### src/rtl/uart_tx_feeder.sv
// uart_tx_feeder: byte FIFO plus issue sequencer feeding a UART transmitter.
// Bytes are pushed at full clock rate and handed over one at a time through
// the sdata / tx_start / tx_busy handshake, never while the transmitter is busy.
module uart_tx_feeder #(
   parameter  int DEPTH        = 16,
   parameter  int BUSY_TIMEOUT = 8,
   localparam int ADDR_W       = $clog2(DEPTH)
) (
   input  logic              clk,
   input  logic              reset,
   input  logic [7:0]        wr_data,
   input  logic              wr_en,
   input  logic              flush,
   output logic              full,
   output logic              empty,
   output logic [ADDR_W:0]   count,
   output logic              overflow,
   output logic              idle,
   output logic [7:0]        sdata,
   output logic              tx_start,
   input  logic              tx_busy
);

   localparam int CNT_W = ADDR_W + 1;
   localparam int TMO_W = (BUSY_TIMEOUT > 1) ? $clog2(BUSY_TIMEOUT) : 1;
   localparam logic [CNT_W-1:0] CNT_FULL = CNT_W'(DEPTH);
   localparam logic [TMO_W-1:0] TMO_LAST = TMO_W'(BUSY_TIMEOUT - 1);

   typedef enum logic [1:0] {
      S_IDLE,
      S_ISSUE,
      S_WAIT_BUSY,
      S_WAIT_DONE
   } state_e;

   logic [7:0]        mem_q [DEPTH];
   logic [ADDR_W-1:0] rd_ptr_q, rd_ptr_d;
   logic [ADDR_W-1:0] wr_ptr_q, wr_ptr_d;
   logic [CNT_W-1:0]  count_q, count_d;
   logic              overflow_q, overflow_d;
   logic [7:0]        sdata_q, sdata_d;
   logic              tx_start_q, tx_start_d;
   logic [TMO_W-1:0]  tmo_q, tmo_d;
   state_e            state_q, state_d;

   logic do_write;
   logic do_pop;

   // Status flags come only from registered state, never from wr_en.
   assign full     = (count_q == CNT_FULL);
   assign empty    = (count_q == '0);
   assign idle     = empty && (state_q == S_IDLE);
   assign count    = count_q;
   assign overflow = overflow_q;
   assign sdata    = sdata_q;
   assign tx_start = tx_start_q;

   // A pop cannot free a slot for a write on the same edge while full.
   assign do_write = wr_en && !full && !flush;
   assign do_pop   = (state_q == S_IDLE) && !empty && !tx_busy && !flush;

   // Next-state logic for FIFO pointers, occupancy and the issue sequencer.
   always_comb begin
      // NOTE: every _d gets a default first so no path leaves it unassigned (no latch).
      rd_ptr_d   = rd_ptr_q;
      wr_ptr_d   = wr_ptr_q;
      count_d    = count_q;
      overflow_d = overflow_q;
      sdata_d    = sdata_q;
      tx_start_d = 1'b0;
      tmo_d      = tmo_q;
      state_d    = state_q;

      // A write dropped because of flush does not count as an overflow.
      if (wr_en && full && !flush) begin
         overflow_d = 1'b1;
      end

      if (flush) begin
         rd_ptr_d = wr_ptr_q;
         count_d  = '0;
      end else begin
         if (do_write) begin
            wr_ptr_d = wr_ptr_q + ADDR_W'(1);
         end
         if (do_pop) begin
            rd_ptr_d = rd_ptr_q + ADDR_W'(1);
         end
         if (do_write && !do_pop) begin
            count_d = count_q + CNT_W'(1);
         end else if (do_pop && !do_write) begin
            count_d = count_q - CNT_W'(1);
         end
      end

      unique case (state_q)
         S_IDLE: begin
            if (do_pop) begin
               sdata_d    = mem_q[rd_ptr_q];
               tx_start_d = 1'b1;
               tmo_d      = '0;
               state_d    = S_ISSUE;
            end
         end
         S_ISSUE: begin
            state_d = S_WAIT_BUSY;
         end
         S_WAIT_BUSY: begin
            // A transmitter that never acknowledges costs the byte, not the queue.
            if (tx_busy) begin
               state_d = S_WAIT_DONE;
            end else if (tmo_q == TMO_LAST) begin
               state_d = S_IDLE;
            end else begin
               tmo_d = tmo_q + TMO_W'(1);
            end
         end
         S_WAIT_DONE: begin
            if (!tx_busy) begin
               state_d = S_IDLE;
            end
         end
         default: begin
            state_d = S_IDLE;
         end
      endcase
   end

   // Control state registers; reset drops everything, queued bytes included.
   always_ff @(posedge clk or posedge reset) begin
      // NOTE: sequential state uses non-blocking assignments so all flops update together.
      if (reset) begin
         rd_ptr_q   <= '0;
         wr_ptr_q   <= '0;
         count_q    <= '0;
         overflow_q <= 1'b0;
         sdata_q    <= 8'h00;
         tx_start_q <= 1'b0;
         tmo_q      <= '0;
         state_q    <= S_IDLE;
      end else begin
         rd_ptr_q   <= rd_ptr_d;
         wr_ptr_q   <= wr_ptr_d;
         count_q    <= count_d;
         overflow_q <= overflow_d;
         sdata_q    <= sdata_d;
         tx_start_q <= tx_start_d;
         tmo_q      <= tmo_d;
         state_q    <= state_d;
      end
   end

   // Byte storage, written at the write pointer.
   always_ff @(posedge clk) begin
      // NOTE: the array is not reset; count and pointers decide which entries are valid.
      if (do_write) begin
         mem_q[wr_ptr_q] <= wr_data;
      end
   end

endmodule

### config.mk
export PLATFORM = ihp-sg13g2
export DESIGN_NAME = uart_tx_feeder
export DESIGN_NICKNAME = d
export VERILOG_FILES = /design/src/rtl/uart_tx_feeder.sv
export SDC_FILE = /design/constraint.sdc
export NUM_CORES = 1
export LEC_CHECK = 0
export BUFFER_PORTS_ARGS = -buffer_cell sg13g2_buf_2
export CORE_ASPECT_RATIO = 1.2
export CORE_MARGIN = 20
export CORE_UTILIZATION = 61
export CTS_CLUSTER_SIZE = 6
export DETAILED_ROUTE_END_ITERATION = 8
export HOLD_SLACK_MARGIN = 0.08
export PLACE_DENSITY = 0.82
export SETUP_SLACK_MARGIN = 0.3
export SLEW_MARGIN = 15
export SYNTH_ARGS = -nofsm -noshare
export SYNTH_HDL_FRONTEND = slang
export SYNTH_SLANG_ARGS = --single-unit
### constraint.sdc
create_clock -name clk -period 1.5 [get_ports clk]
set_clock_uncertainty 0.05 [all_clocks]
set_input_delay 0.15 -clock clk [delete_from_list [all_inputs] [get_ports clk]]
set_output_delay 0.15 -clock clk [all_outputs]
set_load 0.05 [all_outputs]
### Word-level counts from Yosys, hierarchy flattened

Memories as Yosys holds them, arrays and structs flattened. A register that Yosys moved wholly into a read port is not among the register bits.
Index checks and enable logic that the tools add are counted.

* RAM bits: 128
* input bits: 13
* register bits after elaboration: 20
* bits in latches: 0
* memories kept: 1
* memory bits (read-only): 0
* logic and storage cells: 67

Memory list
* mem_q: depth 16, width 8, rd ports 1, clocked after Yosys merged registers in 1, wr ports 1, line 36 `logic [7:0] mem_q [DEPTH];`

* shifts and indexed selects: 0
* bitwise logic cells: 1
* multiply operators: 0
* equality and inequality tests: 10
* $add $sub $neg: 5
* divide/modulo/power cells: 0
* reductions and logical operators: 25
* muxes and demuxes: 18
* $lt $le $gt $ge: 0

Operator list (count)
* 5-bit two-way mux: 3
* 1-bit logical AND: 10
* 3-bit two-way mux: 3
* 4-bit by 1-bit adder with 4-bit output, second input constant: 2
* 2-bit two-way mux: 4
* 4-bit two-way mux: 2
* 2-bit != test, second input constant: 4
* 2-bit case mux with 4 select lines: 1
* 1-bit logical NOT: 6
* 3-bit case mux with 2 select lines: 1
* 5-bit by 1-bit adder with 5-bit output, second input constant: 1
* 5-bit == test, second input constant: 1
* 5-bit logical NOT: 1
* 5-bit by 1-bit subtractor with 5-bit output, second input constant: 1
* 2-bit == test, second input constant: 2
* 1-bit two-way mux: 4
* 2-bit AND reduction: 2
* 4-bit AND reduction: 1
* 2-bit nonzero test: 2
* 3-bit by 1-bit adder with 3-bit output, second input constant: 1
* 3-bit == test, second input constant: 1
* 3-bit != test, second input constant: 1
* 3-bit AND reduction: 1
* 3-bit nonzero test: 1
* other kinds (3): 3

### Logic depth before layout (Yosys ltp)

Gate-level depths: netlist (run 1).

* depth in word-level cells: 9
* mapped depth: 8
* mapped depth without buffers: 6

### Worst setup path before layout (run 1)

Ideal clock, no wire load.

* path kind: flip-flop to flip-flop
* from: reg count_q[0], in the netlist count[0]
* to: reg rd_ptr_q[1]
* arrival time: 1.522 ns
* period minus slack after synthesis: 1.691 ns
* path slack: -0.191 ns
* required time: 1.331 ns
* path buffers: 2
* setup time: 0.119 ns
* stages on the path, launching flop included: 9
* path through: dfrbpq_1 > buf_16 > nor4_2 > nor2b_2 > nor3_2 > buf_8 > mux2_1 > a21oi_2 > a21o_1

* cells in the longest elaborated chain, start to end: 6

RTL lines
* start, declared: line 39 `logic [CNT_W-1:0] count_q, count_d;`
* start signal, assigned: line 144 `count_q <= count_d;`
* 5-bit logical NOT: line 51 `assign empty = (count_q == '0);`
* net empty: line 15 `output logic empty,`
* 1-bit logical NOT: line 60 `assign do_pop = (state_q == S_IDLE) && !empty && !tx_busy && !flush;`
* 1-bit logical AND (3 in series): line 60
* 2-bit nonzero test (no source line)
* end signal, assigned: line 142 `rd_ptr_q <= rd_ptr_d;`
* end, declared: line 37 `logic [ADDR_W-1:0] rd_ptr_q, rd_ptr_d;`

The timed path passes the listed nets, and every way through them passes these cells.
A chain may end at the register's enable or synchronous reset.

### Final worst setup path (run 1)

* from: reg count_q[3], in the netlist count[3]
* to: out idle

* cells in the longest elaborated chain, start to end: 2

RTL lines
* 5-bit logical NOT: line 51
* 1-bit logical AND: line 52 `assign idle = empty && (state_q == S_IDLE);`
* end, declared: line 18 `output logic idle,`

No other way between the ends.

==> results by group, run 1 <==
STA
  – Worst Tran Pin Value: between 0.2 and 0.3 ns
  – Worst slew margin: around nine tenths
  – Fin crit share: a little over nine tenths
  – Post-route minimum period: 1.43 ns
  – Max Freq: roughly 700 MHz
  – Final Max Tran Viols: 0
  – Final Hold Viols: 0
  – Setup tns final: 0 ns
  – Max-fanout violation count: 1
  – Final number of setup-violating endpoints: 0
  – RSZ-0062 raised after global routing: yes
  – Final worst setup slack: around 0.074 ns

Setup path
  – Req. time, crit path: between 1 and 1.5 ns
  – Crit-path cells: nor4_2 -> buf_2 -> nor2b_2 -> and2_2 -> buf_8
  – Arr. time, crit path: between 1 and 1.5 ns
  – Max stage delay on crit path: between 0.15 and 0.2 ns
  – Startpoint class of the critical path: flop
  – Critical path peak fanout: 5
  – Slowest CP cell: dfrbpq_2
  – Critical path class: reg -> out
  – Crit path capture type: primary output

Final layout
  – Filler cell count: 672
  – Fin area: 0.0172 mm2
  – Nets: between 700 and 800
  – Non-Filler Instances: just under 800
  – Proportion of layout cells with a drive suffix above 1: about 23%
  – Layout Utilization: 80.0%
  – Ant diodes: 0
  – Area growth from synthesis to layout: 27.0%

Power
  – Int Pwr: roughly 14 mW
  – Maximum vdd drop: about 7.7 mV
  – Power share of the combinational group: roughly a quarter
  – Sw Ratio: a little under a quarter
  – Clock power frac: 25.3%
  – Flop pwr share: approximately half
  – Lkg Pwr: 442 nW
  – Pwr dens: roughly 1000 mW/mm2
  – Sw Pwr: a little over 4 mW

Clock network
  – CTS tree: done
  – Clk pin slew, worst setup/hold paths: 0.03 ns
  – Htree depth: 5
  – Clock insertion delay at the later pin of the skew report: around 0.36 ns
  – CTS Buffer Depth: 3
  – CTS sink cnt: ~160
  – Cts bufs inserted: 49
  – Root cell of the clock tree: buf_8

Synth
  – Synth unique cells: 35
  – Synth area leaders: dfrbpq_1 (56%), mux2_1 (19%), mux4_1 (11%)
  – Syn Inst Count: around 510
  – Seq/Total Area, Yosys: approximately 56%
  – Post-synth top area share: a little under three fifths
  – YS warnings: 1
  – Synthesized area: between 0.01 and 0.015 mm2
  – Cell taking the most area after synthesis: dfrbpq_1
  – Syn_area_per_cell: between 20 and 30 um2
  – Synth Register Bits: between 150 and 200

Floorplan
  – Cell Rows: 42
  – Well Taps: 0
  – Die area: 0.0359 mm2
  – Starting density of the core: between 60% and 70%
  – DIE HEIGHT: 203 um
  – I/O Pins: 31
  – Die W: approximately 180 um
  – Total core area: 0.0216 mm2

Drt
  – DR vias: a little over 5000
  – Final ANT Viol Nets: 0
  – Post-Route WL: approximately 26 mm
  – Detailed Route Iter0 Violations: ~260
  – TritonRoute pass-1 iters: 4
  – Via-per-instance ratio: 6.63
  – DRC errors left: 0
  – Wire per inst: 34.0 um

Global route
  – GRT Metal3 Usage: 13.3%
  – Grt ovf: 0
  – Initial antenna violation count: 0
  – GRT busiest layer: Metal2
  – First-pass GRT wire length: approximately 40 mm
  – Metal4 usage: less than 1%
  – Gr usage total: just under 10%
  – Grt Metal2 use: about 27%
  – Pin count of the biggest net entering global routing: 17
  – Vias in the first global route: 5311

Min path
  – Type of the worst min-delay path: in -> reg

Outcome
  – Status: finished with violations
  – Violated checks: fanout limit

Placed design
  – Post-DP HPWL: between 15 and 20 mm
  – Placement-stage cell area: 0.0145 mm2
  – Worst slack at placement: -0.0384 ns
  – Placed Cells: 660
  – Routability cong.: roughly 0.49
  – Port Buffers: 30

Run
  – Max Cap Viol: 0
critical path: cells and delay by family (launching register included):
family                 cells  cell delay (ns)
buffers and inverters      2             0.23
flip-flops                 1             0.19
AND/OR/NAND/NOR            3             0.45
synthesized netlist by cell type (all sizes together):
library cell / number
a21o: 9
a21oi: 9
a22oi: 3
and2: 3
and3: 3
buf: 55
dfrbpq: 156
inv: 9
mux2: 139
mux4: 40
nand2: 28
nand2b: 3
nand3: 6
nand3b: 1
nand4: 4
nor2: 11
nor2b: 5
nor3: 11
nor4: 3
o21ai: 6
or3: 1
tiehi: 1
xnor2: 4
xor2: 3
layer usage:
layer | share of wire [%] | vias up | routed length (um)
Metal4 | 4.9 | 2 | 1300
Metal1 | - | 2426 | -
Metal5 | 0.049 | - | 13
Metal2 | 57 | 2498 | 15100
Metal3 | 38 | 219 | 10000
metrics by stage:
step	hold slack, ns	total power, mW
after floorplan	0.234	11.9
after global placement	0.242	12.6
after detailed placement	0.245	12.8
after CTS	0.0849	17.8
after global routing	0.0967	18.7
final	0.115	18.1
cells in the final DEF, fill, tap and decap left out, types with 9 or more instances in the layout:
cell type and n:
a21o_1 9, buf_1 48, buf_16 16, buf_2 39
buf_8 71, dfrbpq_1 149, dlygate4sd3_1 9, inv_1 12
mux2_1 139, mux4_1 40, nand2_1 9, nand2_2 19
tiehi 128
cells by family after synthesis:
group	Yosys count	synth area share [%]
xor gates and xnor gates	7	0.748
other	1	0.0534
muxes	179	29.8
AOI/OAI and AO/OA	27	2.20
and+or+nand+nor	79	5.25
buffers and inverters	64	5.69
DFF	156	56.3
worst paths after layout:
path | from | endpoint | slack, ns | depth (start not counted)
worst max-delay path | count[3] | idle | 0.07 | 5
worst min-delay path | wr_data[0] | mem_q[5][0] | 0.12 | 3
worst min register to register | mem_q[1][2] | mem_q[1][2] | 0.26 | 1
worst max register to register | count[3] | rd_ptr_q[1] | 0.08 | 9
min in group asynchronous | reset | state_q[1] | 0.46 | 3
max in group asynchronous | reset | rd_ptr_q[0] | 0.61 | 4
state kept, by name, summed over array words and instances (netlist names):
name	cells
count	5
state_q	2
sdata	8
tmo_q	3
tx_start	1
wr_ptr_q	4
mem_q	128
overflow	1
rd_ptr_q	4
repair_timing:
action | 4_1_cts | 5_1_grt
resized for setup | 45 | 15
pin swaps | 17 | 6
setup buffers | 50 | 3
endpoints found under the setup margin | 154 | 154
hold buffers | 9 | 0
hold endpoints to repair | 21 | 0
cell type report:
type / instances / area (um2) / area share (%)
Tie cell: 128 / 929 / 5.39
Inverter: 9 / 54.4 / 0.316
Clock buffer: 50 / 1510 / 8.76
Timing Repair Buffer: 137 / 1800 / 10.4
Sequential cell: 156 / 7650 / 44.4
Clock inverter: 4 / 21.8 / 0.126
Multi-Input combinational cell: 292 / 5280 / 30.6
power groups by stage:
| stage | clock network (mW) | logic (mW) | registers, mW |
|---|---|---|---|
| 6_report | 4.58 | 4.62 | 8.90 |
| 5_1_grt | 4.79 | 4.86 | 9.02 |
| 4_1_cts | 4.58 | 4.41 | 8.83 |
| 3_5_place_dp | 0 | 3.94 | 8.87 |
| 3_3_place_gp | 0 | 3.83 | 8.78 |
| 2_1_floorplan | 0 | 3.17 | 8.76 |
Power figures use the tool's default switching activity.
==> run 2: changes to the inputs <==
==> constraint.sdc (replaced) <==
create_clock -name clk -period 1.5 [get_ports clk]
set_clock_uncertainty 0.05 [all_clocks]
set_input_delay 0.075 -clock clk [delete_from_list [all_inputs] [get_ports clk]]
set_output_delay 0.075 -clock clk [all_outputs]
set_load 0.05 [all_outputs]
==> results by group, run 2 (synthesis gave the netlist of run 1 again) <==
Global route
  – Initial antenna violation count: 0 (unchanged)
  – Pin count of the biggest net entering global routing: 17 (unchanged)
  – Vias in the first global route: 5251 (-1.1%)
  – Gr usage total: 9.74% (-0.10 points)
  – First-pass GRT wire length: 39.5 mm (-0.88%)
  – Grt ovf: 0 (unchanged)

Placed design
  – Placed Cells: 660 (unchanged)
  – Worst slack at placement: 0.0150 ns (+0.0533 ns)
  – Port Buffers: 30 (unchanged)
  – Routability cong.: 0.482 (-0.64%)
  – Post-DP HPWL: 15.9 mm (-1.5%)

Final layout
  – Layout Utilization: 81.3% (+1.4 points)
  – Most common cell after layout, fill and taps aside: dfrbpq_1
  – Reg with most FFs: mem_q
  – Filler cell count: 607 (-9.7%)
  – Non-Filler Instances: 799 (+3.0%)
  – Proportion of layout cells with a drive suffix above 1: 23.3% (+0.47 points)
  – Commonest cells after routing, fill and taps aside: dfrbpq_1 (150), mux2_1 (139), tiehi (128)
  – Area growth from synthesis to layout: 29.1%
  – Ant diodes: 0 (unchanged)
  – Max FFs per register: 128 (unchanged)
  – Nets: 810 (+3.1%)

Min path
  – Hold Startpoint: wr_en
  – Hold Path Depth: 5 (+2)
  – Type of the worst min-delay path: in -> reg
  – WHS Endpoint: count[3]

Power
  – Maximum vdd drop: 10.6 mV (+37%)
  – Total Power: 18.5 mW (+2.0%)
  – Sw Pwr: 4.41 mW (+7.5%)
  – Flop pwr share: 48.6% (-0.6 points)
  – Sw Ratio: 23.9% (+1.2 points)
  – Int Pwr: 14.0 mW (+0.39%)
  – Pwr dens: 1050 mW/mm2 (+0.30%)
  – Power share of the combinational group: 26.3% (+0.8 points)
  – Lkg Pwr: 441 nW (-0.19%)
  – Clock power frac: 25.1% (-0.2 points)

Setup path
  – Slowest CP cell: dfrbpq_2
  – Crit path capture type: flop
  – Cell mode on critical path: buf_2
  – Startpoint class of the critical path: flop
  – Max stage delay on crit path: 0.19 ns (about the same)
  – R2R Path Start: count[2]
  – Worst r2r dst: rd_ptr_q[2]
  – Req. time, crit path: 1.68 ns (+0.38 ns)
  – Critical path class: reg -> reg
  – R2R setup slack: 0.04 ns (-0.04 ns)
  – CP delay by family, top: simple AND/OR/NAND/NOR gates
  – Reg2Reg Depth: 9 (unchanged)
  – Arr. time, crit path: 1.64 ns (+0.41 ns)
  – Critical path peak fanout: 5 (unchanged)
  – CP bufs+invs: 3 (+1)
  – Crit-path cells: nor4_2 -> buf_2 -> nor2b_2 -> buf_1 -> nor3_2 -> buf_2 -> nand3_1 -> xor2_1 -> o21ai_1

Clock network
  – CTS tree: done
  – Root cell of the clock tree: buf_8
  – Clk pin slew, worst setup/hold paths: 0.03 ns (about the same)
  – CTS Buffer Depth: 3 (unchanged)
  – CTS sink cnt: 156 (unchanged)
  – Clock insertion delay at the later pin of the skew report: 0.37 ns (about the same)
  – Cts bufs inserted: 49 (unchanged)
  – Htree depth: 5 (unchanged)

STA
  – Final Max Tran Viols: 0 (unchanged)
  – Final number of setup-violating endpoints: 0 (unchanged)
  – Max-fanout violation count: 1 (unchanged)
  – Worst Tran Pin Value: 0.312 ns (+0.0408 ns)
  – Post-route minimum period: 1.46 ns (+0.0359 ns)
  – Final worst setup slack: 0.0382 ns (-0.0359 ns)
  – Hold_ws: 0.191 ns (+0.0751 ns)
  – Final Hold Viols: 0 (unchanged)
  – Max Freq: 684 MHz (-2.5%)
  – Worst slew margin: 87.6% (-1.6 points)
  – RSZ-0062 raised after global routing: yes
  – Fin crit share: 97.5% (+2.4 points)

Drt
  – Detailed Route Iter0 Violations: 431 (+68%)
  – Metal3 wire length: 11.4 mm (+14%)
  – Via-per-instance ratio: 6.99 (+5.5%)
  – Wire per inst: 39.5 um (+16%)
  – Routed wl Metal4: 3.20 mm (+150%)
  – DRC errors left: 0 (unchanged)
  – Final ANT Viol Nets: 0 (unchanged)
  – Metal2 Wirelength: 16.9 mm (+12%)
  – TritonRoute pass-1 iters: 5 (+1)
  – DR vias: 5588 (+8.6%)
  – Post-Route WL: 31.6 mm (+20%)

Floorplan
  – Die area: 0.0359 mm2 (unchanged)
  – Total core area: 0.0216 mm2 (unchanged)
  – Die W: 176 um (unchanged)
  – I/O Pins: 31 (unchanged)
  – Cell Rows: 42 (unchanged)
  – DIE HEIGHT: 203 um (unchanged)
  – Well Taps: 0 (unchanged)
  – Starting density of the core: 63.0% (unchanged)

Run
  – Max Cap Viol: 0 (unchanged)

Outcome
  – Violated checks: fanout limit
  – Status: finished with violations
[run 2: cell types whose count changed in the layout (fill, tap and decap cells not counted), sizes merged]
cell | previous run | this run
buf | 178 | 193
dlygate4sd3 | 9 | 17
[run 2: layout make-up]
cell class	count	area, um2	share of cell area, %
clock buffers	49	1500	8.57
clock inverters	4	21.8	0.124
inverters	9	54.4	0.310
multi-input cells	292	5300	30.2
flip-flops and latches	156	7650	43.6
tie cells	128	929	5.30
repair buffers	161	2080	11.9
[run 2: how the worst max path moves through the flow]
| stage | startpoint | endpoint | slack [ns] | depth (start not counted) |
|---|---|---|---|---|
| 2_1_floorplan | count[0] | rd_ptr_q[1] | -0.08 | 8 |
| 3_3_place_gp | count[1] | mem_q[14][1] | 0.07 | 5 |
| 3_5_place_dp | count[1] | mem_q[14][1] | 0.01 | 5 |
| 4_1_cts | count[0] | idle | 0.17 | 4 |
| 5_1_grt | count[2] | count[3] | -0.008 | 9 |
| 6_report | count[2] | rd_ptr_q[2] | 0.04 | 9 |
[run 2: power groups by stage]
| stage | clock [mW] | sequential, mW | combinational, mW |
|---|---|---|---|
| finish | 4.63 | 8.97 | 4.86 |
| global route | 4.81 | 9.08 | 5.06 |
| CTS | 4.55 | 8.83 | 4.36 |
| detailed placement | 0 | 8.86 | 3.96 |
| global placement | 0 | 8.79 | 3.86 |
| floorplan | 0 | 8.76 | 3.17 |
[run 2: what timing repair did]
action | in CTS | in global routing
hold endpoints to repair | 124 | 0
hold buffers | 17 | 0
setup buffers | 48 | 21
pin swaps | 25 | 11
setup endpoints to repair | 154 | 156
gates resized for setup | 40 | 22
[run 2: per-layer routing]
| layer | GRT usage (%) | vias to the layer above | part of all wire (%) |
|---|---|---|---|
| Metal3 | 13.1 | 361 | 36 |
| Metal5 | 0 | - | 0.20 |
| Metal4 | 0.301 | 6 | 10 |
| Metal2 | 27.2 | 2759 | 54 |
| Metal1 | - | 2462 | - |
[run 2: metrics by stage]
stage          area (um2)  TNS [ns]
3_5_place_dp        14500         0
6_report            17500         0
4_1_cts             17200         0
3_3_place_gp        14500         0
5_1_grt             17500   -0.0138
2_1_floorplan       14600    -0.193
[run 2: worst register-to-register path, stage delays in order, from the launching register on]
cell and delay [ns]:
dfrbpq_2 0.19, nor4_2 0.04, buf_2 0.10, nor2b_2 0.10, buf_1 0.09, nor3_2 0.17
buf_2 0.16, nand3_1 0.15, xor2_1 0.15, o21ai_1 0.12
